**config.mk**
```make
export PLATFORM = ihp-sg13g2
export DESIGN_NAME = tm1638_keys_flat
export DESIGN_NICKNAME = d
export VERILOG_FILES = /design/src/rtl/tm1638_keys_if.sv /design/src/rtl/tm1638_keys.sv /design/src/flat_wrapper.sv
export SDC_FILE = /design/constraint.sdc
export NUM_CORES = 1
export LEC_CHECK = 0
export ABC_AREA = 1
export BUFFER_PORTS_ARGS = -buffer_cell sg13g2_buf_2
export CORE_UTILIZATION = 35
export CTS_BUF_LIST = sg13g2_buf_16
export CTS_CLUSTER_SIZE = 4
export DETAILED_ROUTE_END_ITERATION = 10
export GPL_TIMING_DRIVEN = 0
export MAX_ROUTING_LAYER = Metal4
export PLACE_DENSITY = 0.58
export SLEW_MARGIN = 5
export SYNTH_ARGS = -nofsm -noshare
export SYNTH_HDL_FRONTEND = slang
export SYNTH_SLANG_ARGS = --single-unit
```
**constraint.sdc**
```tcl
create_clock -name i_Clk -period 3.85 [get_ports i_Clk]
set_clock_uncertainty 0.2 [all_clocks]
set_input_delay 0.77 -clock i_Clk [delete_from_list [all_inputs] [get_ports i_Clk]]
set_output_delay 0.77 -clock i_Clk [all_outputs]
set_load 0.05 [all_outputs]
```
**src/rtl/tm1638_keys_if.sv**
```systemverilog
// Scan-frame input and key-event handshake between the TM1638 spi reader,
// the key-scan block and the application logic.
interface tm1638_keys_if;
    logic        i_Data_Valid;
    logic [63:0] i_Data;
    logic [7:0]  o_Keys;
    logic        o_Event_Valid;
    logic        i_Event_Ready;
    logic [2:0]  o_Event_Key;
    logic        o_Event_Press;
    logic        o_Overflow;

    modport master (
        output i_Data_Valid, i_Data, i_Event_Ready,
        input  o_Keys, o_Event_Valid, o_Event_Key, o_Event_Press, o_Overflow
    );

    modport slave (
        input  i_Data_Valid, i_Data, i_Event_Ready,
        output o_Keys, o_Event_Valid, o_Event_Key, o_Event_Press, o_Overflow
    );
endinterface

```
**src/rtl/tm1638_keys.sv**
```systemverilog
// TM1638 key-scan consumer: maps 8 keys from a scan frame, debounces them and
// queues press/release events in a first-word-fall-through FIFO.
module tm1638_keys #(
    parameter int unsigned DEBOUNCE_SCANS = 3,
    parameter int unsigned FIFO_DEPTH     = 4
) (
    input logic           i_Clk,
    input logic           i_Rst_n,
    tm1638_keys_if.slave  bus
);
    localparam int unsigned AW  = $clog2(FIFO_DEPTH);
    localparam logic [4:0]  DEB = 5'(DEBOUNCE_SCANS);

    logic [7:0]    mapped;
    logic [7:0]    raw;
    logic          scan;
    logic [7:0]    keys;
    logic [7:0]    keys_next;
    logic [3:0]    cnt      [8];
    logic [3:0]    cnt_next [8];
    logic [7:0]    change;
    logic [7:0]    pend;
    logic [7:0]    dir;
    logic [7:0]    clr;
    logic [2:0]    sel;
    logic          found;
    logic          push;
    logic          pop;
    logic          full;
    logic          empty;
    logic          overflow;
    logic [AW:0]   wptr;
    logic [AW:0]   rptr;
    logic [3:0]    mem [FIFO_DEPTH];
    logic [3:0]    head;

    // Key b sits at bit 0 of byte b, key b+4 at bit 4 of byte b
    always_comb begin
        mapped = '0;
        for (int unsigned b = 0; b < 4; b++) begin
            mapped[b]     = bus.i_Data[8*b];
            mapped[b + 4] = bus.i_Data[8*b + 4];
        end
    end

    always_comb begin
        keys_next = keys;
        change    = '0;
        for (int unsigned k = 0; k < 8; k++) begin
            cnt_next[k] = cnt[k];
            if (scan) begin
                if (raw[k] == keys[k]) begin
                    cnt_next[k] = '0;
                end else if (({1'b0, cnt[k]} + 5'd1) == DEB) begin
                    keys_next[k] = raw[k];
                    cnt_next[k]  = '0;
                    change[k]    = 1'b1;
                end else begin
                    cnt_next[k] = cnt[k] + 4'd1;
                end
            end
        end
    end

    assign empty = (wptr == rptr);
    assign full  = (wptr[AW] != rptr[AW]) && (wptr[AW-1:0] == rptr[AW-1:0]);
    assign pop   = !empty && bus.i_Event_Ready;

    // Lowest pending key drains first; fullness is judged before this cycle's pop
    always_comb begin
        sel   = '0;
        found = 1'b0;
        for (int unsigned k = 0; k < 8; k++) begin
            if (pend[k] && !found) begin
                sel   = 3'(k);
                found = 1'b1;
            end
        end
        push = found && !full;
        clr  = push ? (8'b1 << sel) : '0;
    end

    always_ff @(posedge i_Clk or negedge i_Rst_n) begin
        if (!i_Rst_n) begin
            raw      <= '0;
            scan     <= 1'b0;
            keys     <= '0;
            pend     <= '0;
            dir      <= '0;
            overflow <= 1'b0;
            wptr     <= '0;
            rptr     <= '0;
            for (int unsigned k = 0; k < 8; k++) cnt[k] <= '0;
            for (int unsigned i = 0; i < FIFO_DEPTH; i++) mem[i] <= '0;
        end else begin
            scan <= bus.i_Data_Valid;
            if (bus.i_Data_Valid) raw <= mapped;
            keys <= keys_next;
            for (int unsigned k = 0; k < 8; k++) begin
                cnt[k] <= cnt_next[k];
                if (change[k]) dir[k] <= keys_next[k];
            end
            // A new change re-arms a key even if it is being drained this cycle
            pend <= (pend & ~clr) | change;
            if (|(change & pend)) overflow <= 1'b1;
            if (push) begin
                mem[wptr[AW-1:0]] <= {sel, dir[sel]};
                wptr              <= wptr + 1'b1;
            end
            if (pop) rptr <= rptr + 1'b1;
        end
    end

    assign head              = mem[rptr[AW-1:0]];
    assign bus.o_Keys        = keys;
    assign bus.o_Event_Valid = !empty;
    assign bus.o_Event_Key   = empty ? 3'b000 : head[3:1];
    assign bus.o_Event_Press = empty ? 1'b0 : head[0];
    assign bus.o_Overflow    = overflow;
endmodule

```
**src/flat_wrapper.sv**
```systemverilog
// flat-port wrapper written by rule: the top's interface ports become plain ports
module tm1638_keys_flat 
#(
    parameter int unsigned DEBOUNCE_SCANS = 3,
    parameter int unsigned FIFO_DEPTH     = 4
)
  (i_Clk, i_Rst_n, bus_i_Data_Valid, bus_i_Data, bus_i_Event_Ready, bus_o_Keys, bus_o_Event_Valid, bus_o_Event_Key, bus_o_Event_Press, bus_o_Overflow);
  tm1638_keys_if bus_i ();
  input logic i_Clk;
  input logic i_Rst_n;
  input wire logic [$bits(bus_i.i_Data_Valid)-1:0] bus_i_Data_Valid;
  input wire logic [$bits(bus_i.i_Data)-1:0] bus_i_Data;
  input wire logic [$bits(bus_i.i_Event_Ready)-1:0] bus_i_Event_Ready;
  output wire logic [$bits(bus_i.o_Keys)-1:0] bus_o_Keys;
  output wire logic [$bits(bus_i.o_Event_Valid)-1:0] bus_o_Event_Valid;
  output wire logic [$bits(bus_i.o_Event_Key)-1:0] bus_o_Event_Key;
  output wire logic [$bits(bus_i.o_Event_Press)-1:0] bus_o_Event_Press;
  output wire logic [$bits(bus_i.o_Overflow)-1:0] bus_o_Overflow;
  assign bus_i.i_Data_Valid = bus_i_Data_Valid;
  assign bus_i.i_Data = bus_i_Data;
  assign bus_i.i_Event_Ready = bus_i_Event_Ready;
  assign bus_o_Keys = bus_i.o_Keys;
  assign bus_o_Event_Valid = bus_i.o_Event_Valid;
  assign bus_o_Event_Key = bus_i.o_Event_Key;
  assign bus_o_Event_Press = bus_i.o_Event_Press;
  assign bus_o_Overflow = bus_i.o_Overflow;
  tm1638_keys #(.DEBOUNCE_SCANS(DEBOUNCE_SCANS), .FIFO_DEPTH(FIFO_DEPTH)) u_core (.i_Clk(i_Clk), .i_Rst_n(i_Rst_n), .bus(bus_i));
endmodule
```
==> impl_metrics.py, run 1 <==
metrics = {
    "worst_setup_path": {
        "worst_ep_arrival_time_ps": 1250,
        "cp.required_ps": 2880,
        "worst-r2r-cell-count": 7,
        "cp-end-kind": "primary output",
        "start_kind": "flip-flop",
        "worstPathMaxFanout": 8,
        "path_class": "flip-flop to primary output",
    },
    "sta": {
        "fmax_mhz": 451.1,
        "hold_viol": 0,
        "drv_fanout": 1,
        "fin_crit_ps": 2217,
        "worstMarginPinSlew_ps": 291.5,
        "finalSetupTns_ps": 0,
        "rsz0062_at_grt": "no",
        "max-slew-margin-rel": 0.8837,
        "period_share": 0.5758,
        "slew_violations": 0,
        "fin_ws_ps": 1633,
        "setup_violations": 0,
    },
    "logic_synthesis": {
        "yosys.cell_count.top_type": "dfrbpq_1",
        "yosysUniqueCellTypes": 26,
        "ys_ff_latch": 88,
        "netlist_area_mm2": 0.007747,
        "synth_top_area_cell": "dfrbpq_1",
        "synth_top_area_frac": 0.5564,
        "syn_nets": 548,
        "synth_area_per_cell_um2": 16.14,
        "synth_area_leaders": "dfrbpq_1 56%, nor2_1 5.3%, nand2_1 5.2%, inv_1 4.8%, o21ai_1 4.8%",
        "ys_dominant_reg_cell": "dfrbpq_1",
        "ys_seq_area_frac": 0.5564,
        "yosys-top-cells-count": "88 x dfrbpq_1, 69 x inv_1, 57 x nor2_1",
        "yosysWarnings": 1,
        "syn_inst": 480,
    },
    "cells_and_area": {
        "layout-drive-gt1-share": 0.1103,
        "nets": 615,
        "synthToLayoutAreaGrowth_pct": 15.60,
        "finalNonFillerCells": 553,
        "antenna_cells": 0,
        "nFillCells": 1302,
    },
    "worst_hold_path": {
        "min_path_type": "flip-flop to flip-flop",
        "whs_path_depth": 1,
    },
    "detailed_routing": {
        "post_drt_wl_per_cell_um": 24.41,
        "route.detailed.drc": 0,
        "wirelength_um": 13500,
        "ant_nets": 0,
        "vias": 3355,
        "vias_per_cell": 6.067,
        "wl_metal4_um": 360,
        "dr.pass1.iters": 4,
        "wl_metal3_um": 6083,
        "first_iter_violations": 134,
        "wl_metal2_um": 7053,
    },
    "floorplan": {
        "rows": 38,
        "start_util": 0.3637,
        "die_y_um": 183.8,
        "io_pins": 82,
        "die_area_mm2": 0.03378,
        "die_x_um": 183.8,
        "core_mm2": 0.02130,
        "taps": 0,
    },
    "clock_tree": {
        "cts_sinks": 88,
        "ctsResizeCount": 0,
        "ctsHoldBuffers": 0,
        "cts_tree": "done",
        "clock_path_buffers": 2,
        "cts_setup_buffers": 0,
        "numCtsBuffers": 17,
        "clkSlewWorstSetupHoldPaths_ps": 30,
        "clk-insertion-delay-late_ps": 220,
        "cts_htree_levels": 4,
        "cts-root-buf": "buf_16",
    },
    "placed_design": {
        "dp.cells": 528,
        "preCtsSetupSlack_ps": 1900,
        "hpwlAfterDp_um": 10060,
        "port_buffers": 25,
        "place.gp.congestion": 0.5984,
    },
    "global_route": {
        "grt_max_degree": 17,
        "grt_pass1_wl_um": 21660,
        "overflow": 0,
        "grt_antenna_before_repair": 0,
        "grt_pass1_vias": 3440,
        "grtUsageTotal": 0.07844,
    },
    "power_and_ir_drop": {
        "power_mw": 4.021,
        "power_density_mw_per_mm2": 448.9,
        "power_leakage_nw": 822.9,
        "peakVddDrop_mv": 3.286,
    },
    "outcome": {
        "violations": "max-fanout violations",
        "status": "finished, violations left",
    },
    "flow_run": {
        "max_cap_violations": 0,
    },
}
## routing by layer
metal   up-vias  global-route usage  share of wire
Metal1     1774                   -              -
Metal2     1522              0.1376           0.52
Metal3       59             0.09266           0.45
Metal4        0           0.0009297          0.027
Metal5        -                   -              0
## flip-flops by register name (all words and copies together) (netlist names), 3 cells and up
register	flops
u_core.cnt	32
u_core.mem	16
u_core.bus.o_Keys	8
u_core.dir	8
u_core.pend	8
u_core.raw	8
u_core.rptr	3
u_core.wptr	3
## kinds of logic after synthesis
family                 share of synthesized area
AO/OA/AOI/OAI                            0.09625
XOR/XNOR                                 0.03560
buffers and inverters                    0.06534
flip-flops                                0.5564
multiplexers                             0.03044
AND/OR/NAND/NOR                           0.2159
## power breakdown
group          internal [mW]  switching, mW
Sequential              1.73          0.145
Combinational          0.423          0.791
Clock                  0.642          0.292
## placed cells by master, fill, tap and decap left out
cell type / count
nand4_1: 7
o21ai_1: 41
a21o_1: 2
inv_1: 77
a221oi_1: 4
nand2_1: 56
buf_1: 29
a21oi_1: 32
and3_1: 4
nor2_1: 57
nor2_2: 9
xor2_1: 3
inv_2: 3
nand3_1: 21
nor3_1: 20
mux2_1: 13
nand2b_1: 6
buf_16: 18
and2_1: 3
nor4_1: 7
nand2_2: 4
nor2b_1: 6
inv_4: 1
buf_2: 26
xnor2_1: 16
dfrbpq_1: 88
## critical path, cell delays in order, from the launching register on
cell and delay [ps]:
dfrbpq_1 210, buf_1 110, buf_1 190, o21ai_1 100
a21oi_1 100, a221oi_1 70, nor2_1 90, buf_2 160
## layout make-up
class | count | area [um2] | share of cell area
flip-flops and latches | 88 | 4311 | 0.4814
multi-input cells | 311 | 2930 | 0.3272
clock buffers | 17 | 771.1 | 0.08610
inverters | 73 | 408.2 | 0.04558
repair buffers | 48 | 393.7 | 0.04396
plain buffers | 8 | 97.98 | 0.01094
clock inverters | 8 | 43.55 | 0.004862
## path summary, 6_finish.rpt
path / slack [ps] / to / from
hold / removal: 80 / u_core.wptr[2]$_DFFE_PN0P_ / u_core.wptr[2]$_DFFE_PN0P_
max in group asynchronous: 2190 / u_core.raw[4]$_DFFE_PN0P_ / i_Rst_n
hold reg to reg: 80 / u_core.wptr[2]$_DFFE_PN0P_ / u_core.wptr[2]$_DFFE_PN0P_
min in group asynchronous: 910 / u_core.raw[7]$_DFFE_PN0P_ / i_Rst_n
setup / recovery: 1630 / bus_o_Event_Key[0] / u_core.rptr[0]$_DFFE_PN0P_
setup reg to reg: 2200 / u_core.cnt[31]$_DFFE_PN0P_ / u_core.scan$_DFF_PN0_
## per-stage QoR
stage / cell area [um2] / util / hold slack (ps)
finish: 8956 / 0.4204 / 82.94
detailed placement: 8141 / 0.3821 / 80.39
floorplan: 7747 / - / 63.74
CTS: 8956 / 0.4204 / 87.31
global placement: 7974 / 0.3743 / 77.91
global route: 8956 / 0.4204 / 98.25
No activity file was read; power rests on OpenSTA's default activity.
==> inputs of run 2 (changes only) <==
Settings changed: ABC_AREA 1 to 0, PLACE_DENSITY 0.58 to 0.6.
Clock period 3.85 ns to 2 ns, I/O delays scaled along.
==> run 2 against run 1 <==
Net effect: the flow still finishes with violations (max-fanout violations); utilization down 1.2 points; sequential share of layout area down 2.4 points; cell count down 5.4%; sequential power up 78%; worst hold slack worse by 8.1 ps; combinational power up 69%; synthesized area up 5.8%; wire length up 6.9%; design area up 5.2%; sequential cell count unchanged; worst setup slack worse by 1400 ps; global-route usage about the same; critical path type is now flip-flop to flip-flop; highest routed layer unchanged.
==> impl_metrics.py, run 2 <==
metrics = {
    "outcome": {
        "status": "finished, violations left",
        "violations": "max-fanout violations",
    },
    "cells_and_area": {
        "fin_util": 0.4081,
        "layout_commonest_cell": "dfrbpq_1",
        "antenna_cells": 0,
        "fin_area_mm2": 0.009419,
        "layout_common_cells": "88 x dfrbpq_1, 55 x o21ai_1, 41 x nand2_1",
        "reg_top3": "u_core.cnt x32, u_core.mem x16",
        "largest_reg_flops": 32,
        "synthToLayoutAreaGrowth_pct": 14.90,
        "nets": 585,
        "layout-drive-gt1-share": 0.1396,
        "top_register": "u_core.cnt",
    },
    "power_and_ir_drop": {
        "pwr-share-comb": 0.286,
        "intPower_mw": 5.257,
        "clockPowerShare": 0.250,
        "power_mw": 7.174,
        "power_density_mw_per_mm2": 761.7,
        "swShare": 0.2670,
        "peakVddDrop_mv": 4.908,
        "power_leakage_nw": 916.5,
        "p_seq_frac": 0.464,
        "p_switching_mw": 1.916,
    },
    "floorplan": {
        "io_pins": 82,
        "core_mm2": 0.02308,
        "die_x_um": 188.0,
        "rows": 40,
        "die_y_um": 188.0,
        "taps": 0,
        "start_util": 0.3552,
        "die_area_mm2": 0.03536,
    },
    "global_route": {
        "grt_antenna_before_repair": 0,
        "grtUsageTotal": 0.07846,
        "grt_use_metal2": 0.1392,
        "grt_pass1_wl_um": 23030,
        "grt_max_degree": 17,
        "grt_use_metal4": 0.005027,
        "overflow": 0,
        "grt_pass1_vias": 3508,
        "busiest_layer": "Metal2",
        "grtUsagemetal3": 0.08817,
    },
    "logic_synthesis": {
        "yosys-top-cells-count": "88 x dfrbpq_1, 55 x o21ai_1, 41 x nand2_1",
        "yosysUniqueCellTypes": 37,
        "netlist_area_mm2": 0.008197,
        "syn_inst": 449,
        "yosys.cell_count.top_type": "dfrbpq_1",
        "synth_top_area_frac": 0.5259,
        "synth_area_per_cell_um2": 18.26,
        "ys_dominant_reg_cell": "dfrbpq_1",
        "synth_area_leaders": "dfrbpq_1 53%, o21ai_1 6.1%, mux2_1 5.5%, nand2_1 3.6%, nor2_1 3.0%",
        "ys_ff_latch": 88,
        "syn_nets": 517,
        "yosysWarnings": 1,
        "ys_seq_area_frac": 0.5259,
        "synth_top_area_cell": "dfrbpq_1",
    },
    "placed_design": {
        "placed_area_mm2": 0.008598,
        "port_buffers": 25,
        "place.gp.congestion": 0.5842,
        "hpwlAfterDp_um": 10670,
    },
    "detailed_routing": {
        "post_drt_wl_per_cell_um": 27.60,
        "ant_nets": 0,
        "dr.pass1.iters": 4,
        "first_iter_violations": 213,
        "wl_metal4_um": 427,
        "wl_metal2_um": 7704,
        "vias_per_cell": 6.568,
        "wl_metal3_um": 6301,
        "route.detailed.drc": 0,
        "wirelength_um": 14430,
        "vias": 3435,
    },
    "sta": {
        "fmax_mhz": 571.6,
        "period_share": 0.8747,
        "slew_violations": 0,
        "finalSetupTns_ps": 0,
        "setup_violations": 0,
        "rsz0062_at_grt": "no",
        "drv_fanout": 1,
        "hold_viol": 0,
        "max-slew-margin-rel": 0.8745,
        "fin_crit_ps": 1749,
        "worstMarginPinSlew_ps": 314.6,
    },
    "clock_tree": {
        "cts_tree": "done",
        "cts_sinks": 88,
        "numCtsBuffers": 17,
        "cts_setup_buffers": 0,
        "clkSlewWorstSetupHoldPaths_ps": 20,
        "clock_path_buffers": 2,
        "cts_htree_levels": 4,
        "clk-insertion-delay-late_ps": 220,
        "ctsHoldBuffers": 0,
        "cts-root-buf": "buf_16",
    },
    "worst_setup_path": {
        "cp.required_ps": 1890,
        "start_kind": "flip-flop",
        "crit_start": "u_core.scan$_DFF_PN0_",
        "rr_startpoint": "u_core.scan$_DFF_PN0_",
        "cp-end-kind": "flip-flop",
        "worst_ep_arrival_time_ps": 1640,
        "path_class": "flip-flop to flip-flop",
        "worstPathMaxFanout": 8,
    },
    "flow_run": {
        "max_cap_violations": 0,
    },
    "worst_hold_path": {
        "min_path_type": "input port to flip-flop",
        "hold_start": "bus_i_Data_Valid",
    },
}
-- run 2: cell count changes in the layout (fill, tap and decap cells not counted), moves of 10 or more --
cell,before,now
inv_1,77,24
nand2_1,56,41
a22oi_1,0,10
nand3_1,21,10
o21ai_1,41,55
mux2_1,13,25
nor2_1,57,34
-- run 2: routing by layer --
| layer | vias up | part of all wire |
|---|---|---|
| Metal1 | 1784 | - |
| Metal2 | 1580 | 0.53 |
| Metal3 | 71 | 0.44 |
| Metal4 | 0 | 0.030 |
| Metal5 | - | 0 |
-- run 2: worst max-delay path, stage by stage (launching register included) --
cell      delay (ps)
dfrbpq_1         170
buf_2             80
buf_1            180
inv_2             70
buf_2            150
buf_1            150
buf_2            170
buf_1            140
buf_2            160
a21oi_1           90
nor2_1            70
-- run 2: layout make-up --
cell class	count	area [um2]
Multi-Input combinational cell	314	3447
Fill cell	1388	13660
Timing Repair Buffer	49	406.4
Clock buffer	17	771.1
Buffer	30	344.7
Clock inverter	8	43.55
Inverter	17	94.35
Sequential cell	88	4311
-- run 2: final timing paths --
| path | endpoint | slack [ps] | cells past startpoint |
|---|---|---|---|
| worst max-delay path | u_core.cnt[20]$_DFFE_PN0P_ | 250 | 10 |
| worst min-delay path | u_core.scan$_DFF_PN0_ | 70 | 1 |
| worst max register to register | u_core.cnt[20]$_DFFE_PN0P_ | 250 | 10 |
| worst min register to register | u_core.wptr[2]$_DFFE_PN0P_ | 90 | 1 |
| max in group asynchronous | u_core.cnt[16]$_DFFE_PN0P_ | 650 | 4 |
| min in group asynchronous | u_core.mem[8]$_DFFE_PN0P_ | 400 | 2 |
-- run 2: what timing repair did --
item,CTS,global route
endpoints found under the setup margin,7,8
endpoints found under the hold margin,0,0
gates resized for setup,1,2
-- run 2: power by group through the flow --
| stage | combinational, mW | sequential [mW] | clock [mW] |
|---|---|---|---|
| floorplan | 1.50 | 3.42 | 0 |
| global placement | 1.99 | 3.34 | 0 |
| detailed placement | 2.05 | 3.35 | 0 |
| CTS | 2.06 | 3.33 | 1.82 |
| global route | 2.25 | 3.38 | 1.88 |
| finish | 2.05 | 3.33 | 1.80 |
-- run 2: metrics by stage --
step                      worst slack [ps]  cells  hold slack (ps)
after CTS                            51.15    523            56.70
after floorplan                      385.0    449            66.73
after global routing                 71.06    523            37.50
after global placement               40.10    474            82.23
final                                250.5    523            74.86
after detailed placement            -8.105    498            84.72
-- run 2: logic make-up after synthesis --
family                    count (synthesis)  synth area share
and+or+nand+nor                         161            0.1793
AOI/OAI and AO/OA                       100            0.1179
DFF                                      88            0.5259
buffers and inverters                    47           0.05357
muxes                                    36           0.09319
xor gates and xnor gates                 17           0.03010
==> inputs of run 3 (changes only) <==
Settings changed: CORE_UTILIZATION 35 to 51, PLACE_DENSITY 0.6 to default, PLACE_DENSITY_LB_ADDON from default to 0.3, SLEW_MARGIN 5 to default.
==> run 3 against run 2 <==
Net effect: the flow still finishes with violations (max-fanout violations); clock power is essentially flat; die area is 26% lower; non-clock buffer count is 2 lower; utilization is 19 points higher; sequential share of layout area is 0.088 points higher; register-to-register slack got worse by 50 ps; cell count is 0.38% lower; via count rose by 0.67%.
==> impl_metrics.py, run 3 (synthesis results as in run 2) <==
metrics = {
    "cells_and_area": {
        "nets": 583,
        "synthToLayoutAreaGrowth_pct": 14.67,
        "layout_commonest_cell": "dfrbpq_1",
        "seqCellArea_mm2": 0.004311,
        "nFillCells": 799,
        "layout-drive-gt1-share": 0.1363,
        "antenna_cells": 0,
        "largest_reg_flops": 32,
        "reg_top3": "u_core.cnt x32, u_core.mem x16",
        "multi_input_area_mm2": 0.003447,
        "top_register": "u_core.cnt",
        "layout_common_cells": "88 x dfrbpq_1, 55 x o21ai_1, 41 x nand2_1",
    },
    "clock_tree": {
        "cts_htree_levels": 4,
        "cts-root-buf": "buf_16",
        "clkSlewWorstSetupHoldPaths_ps": 20,
        "clock_path_buffers": 2,
        "cts_sinks": 88,
        "ctsHoldBuffers": 0,
        "cts_tree": "done",
        "clk-insertion-delay-late_ps": 210,
        "numCtsBuffers": 17,
    },
    "worst_setup_path": {
        "worst_ep_arrival_time_ps": 1690,
        "cp-end-kind": "flip-flop",
        "reg2reg_slack_ps": 200,
        "worst-r2r-cell-count": 10,
        "rr_startpoint": "u_core.scan$_DFF_PN0_",
        "cp.required_ps": 1890,
        "worstPathMaxFanout": 8,
        "r2r-end": "u_core.cnt[20]$_DFFE_PN0P_",
        "start_kind": "flip-flop",
        "path_class": "flip-flop to flip-flop",
    },
    "worst_hold_path": {
        "whs_endpoint": "u_core.scan$_DFF_PN0_",
        "whs_path_depth": 1,
        "min_path_type": "input port to flip-flop",
        "hold_start": "bus_i_Data_Valid",
    },
    "sta": {
        "finalSetupTns_ps": 0,
        "worstMarginPinSlew_ps": 346.7,
        "period_share": 0.9015,
        "drv_fanout": 1,
        "slew_violations": 0,
        "max-slew-margin-rel": 0.8617,
        "hold_viol": 0,
        "fmax_mhz": 554.6,
        "holdWs_ps": 80.69,
        "rsz0062_at_grt": "no",
        "fin_ws_ps": 197.0,
        "setup_violations": 0,
        "fin_crit_ps": 1803,
    },
    "global_route": {
        "grt_antenna_before_repair": 0,
        "grt_pass1_wl_um": 22460,
        "grt_pass1_vias": 3513,
        "grt_max_degree": 17,
        "overflow": 0,
        "grtUsageTotal": 0.1046,
    },
    "floorplan": {
        "start_util": 0.5206,
        "die_y_um": 161.8,
        "taps": 0,
        "rows": 33,
        "core_mm2": 0.01575,
        "io_pins": 82,
        "die_x_um": 161.8,
        "die_area_mm2": 0.02617,
    },
    "placed_design": {
        "hpwlAfterDp_um": 10350,
        "port_buffers": 25,
        "place.gp.congestion": 0.5701,
        "preCtsSetupSlack_ps": 145.9,
    },
    "detailed_routing": {
        "first_iter_violations": 199,
        "vias_per_cell": 6.637,
        "dr.pass1.iters": 4,
        "ant_nets": 0,
        "post_drt_wl_per_cell_um": 26.61,
        "route.detailed.drc": 0,
        "vias": 3458,
        "wirelength_um": 13860,
    },
    "flow_run": {
        "max_cap_violations": 0,
    },
    "power_and_ir_drop": {
        "power_density_mw_per_mm2": 764.0,
        "peakVddDrop_mv": 38.18,
        "power_leakage_nw": 463.9,
    },
    "outcome": {
        "status": "finished, violations left",
        "violations": "max-fanout violations",
    },
}
run 3: cell count changes in the layout (fill, tap and decap cells not counted):
cell | previous run | this run
buf_2 | 31 | 29
run 3: cell type report:
type,instances,share of cell area
flip-flops and latches,88,0.4586
inverters,17,0.01004
plain buffers,30,0.03667
repair buffers,47,0.04130
clock buffers,17,0.08203
clock inverters,8,0.004632
multi-input cells,314,0.3667
run 3: stage by stage:
stage | power (mW) | cells | util | instance area, um2
6_report | 7.182 | 521 | 0.5970 | 9400
5_1_grt | 7.491 | 521 | 0.5970 | 9400
4_1_cts | 7.215 | 521 | 0.5968 | 9399
3_5_place_dp | 5.410 | 496 | 0.5451 | 8584
3_3_place_gp | 5.314 | 474 | 0.5350 | 8424
2_1_floorplan | 4.920 | 449 | - | 8197
run 3: repair_timing:
action | 4_1_cts | 5_1_grt
gates resized for setup | 0 | 1
setup buffers | 0 | 0
endpoints found under the setup margin | 0 | 7
run 3: worst max path at each step:
stage                                from                             end  slack [ps]  cells past startpoint
3_3_place_gp                      i_Rst_n  u_core.bus.o_Keys[3]$_DFF_PN0_          50                      1
3_5_place_dp        u_core.scan$_DFF_PN0_      u_core.cnt[18]$_DFFE_PN0P_         150                     10
6_report            u_core.scan$_DFF_PN0_      u_core.cnt[20]$_DFFE_PN0P_         200                     10
2_1_floorplan  u_core.rptr[0]$_DFFE_PN0P_              bus_o_Event_Key[0]         390                      5
4_1_cts             u_core.scan$_DFF_PN0_      u_core.cnt[18]$_DFFE_PN0P_         130                     10
5_1_grt             u_core.scan$_DFF_PN0_      u_core.cnt[18]$_DFFE_PN0P_          40                     10
run 3: power by group:
| group | switching [mW] | internal (mW) |
|---|---|---|
| clock | 0.546 | 1.24 |
| sequential | 0.240 | 3.09 |
| combinational | 1.14 | 0.930 |
run 3: per-layer routing:
| metal | track usage | up-vias | routed length (um) |
|---|---|---|---|
| Metal5 | - | - | 0 |
| Metal4 | 0.002952 | 0 | 493 |
| Metal3 | 0.1124 | 88 | 5809 |
| Metal2 | 0.1959 | 1597 | 7558 |
| Metal1 | - | 1773 | - |
run 3: critical path: stages (launching register included):
cell and delay [ps]:
dfrbpq_1 160, buf_2 80, buf_1 170, inv_2 70
buf_1 210, buf_1 160, buf_2 160, buf_1 120
buf_1 190, a21oi_1 110, nor2_1 60
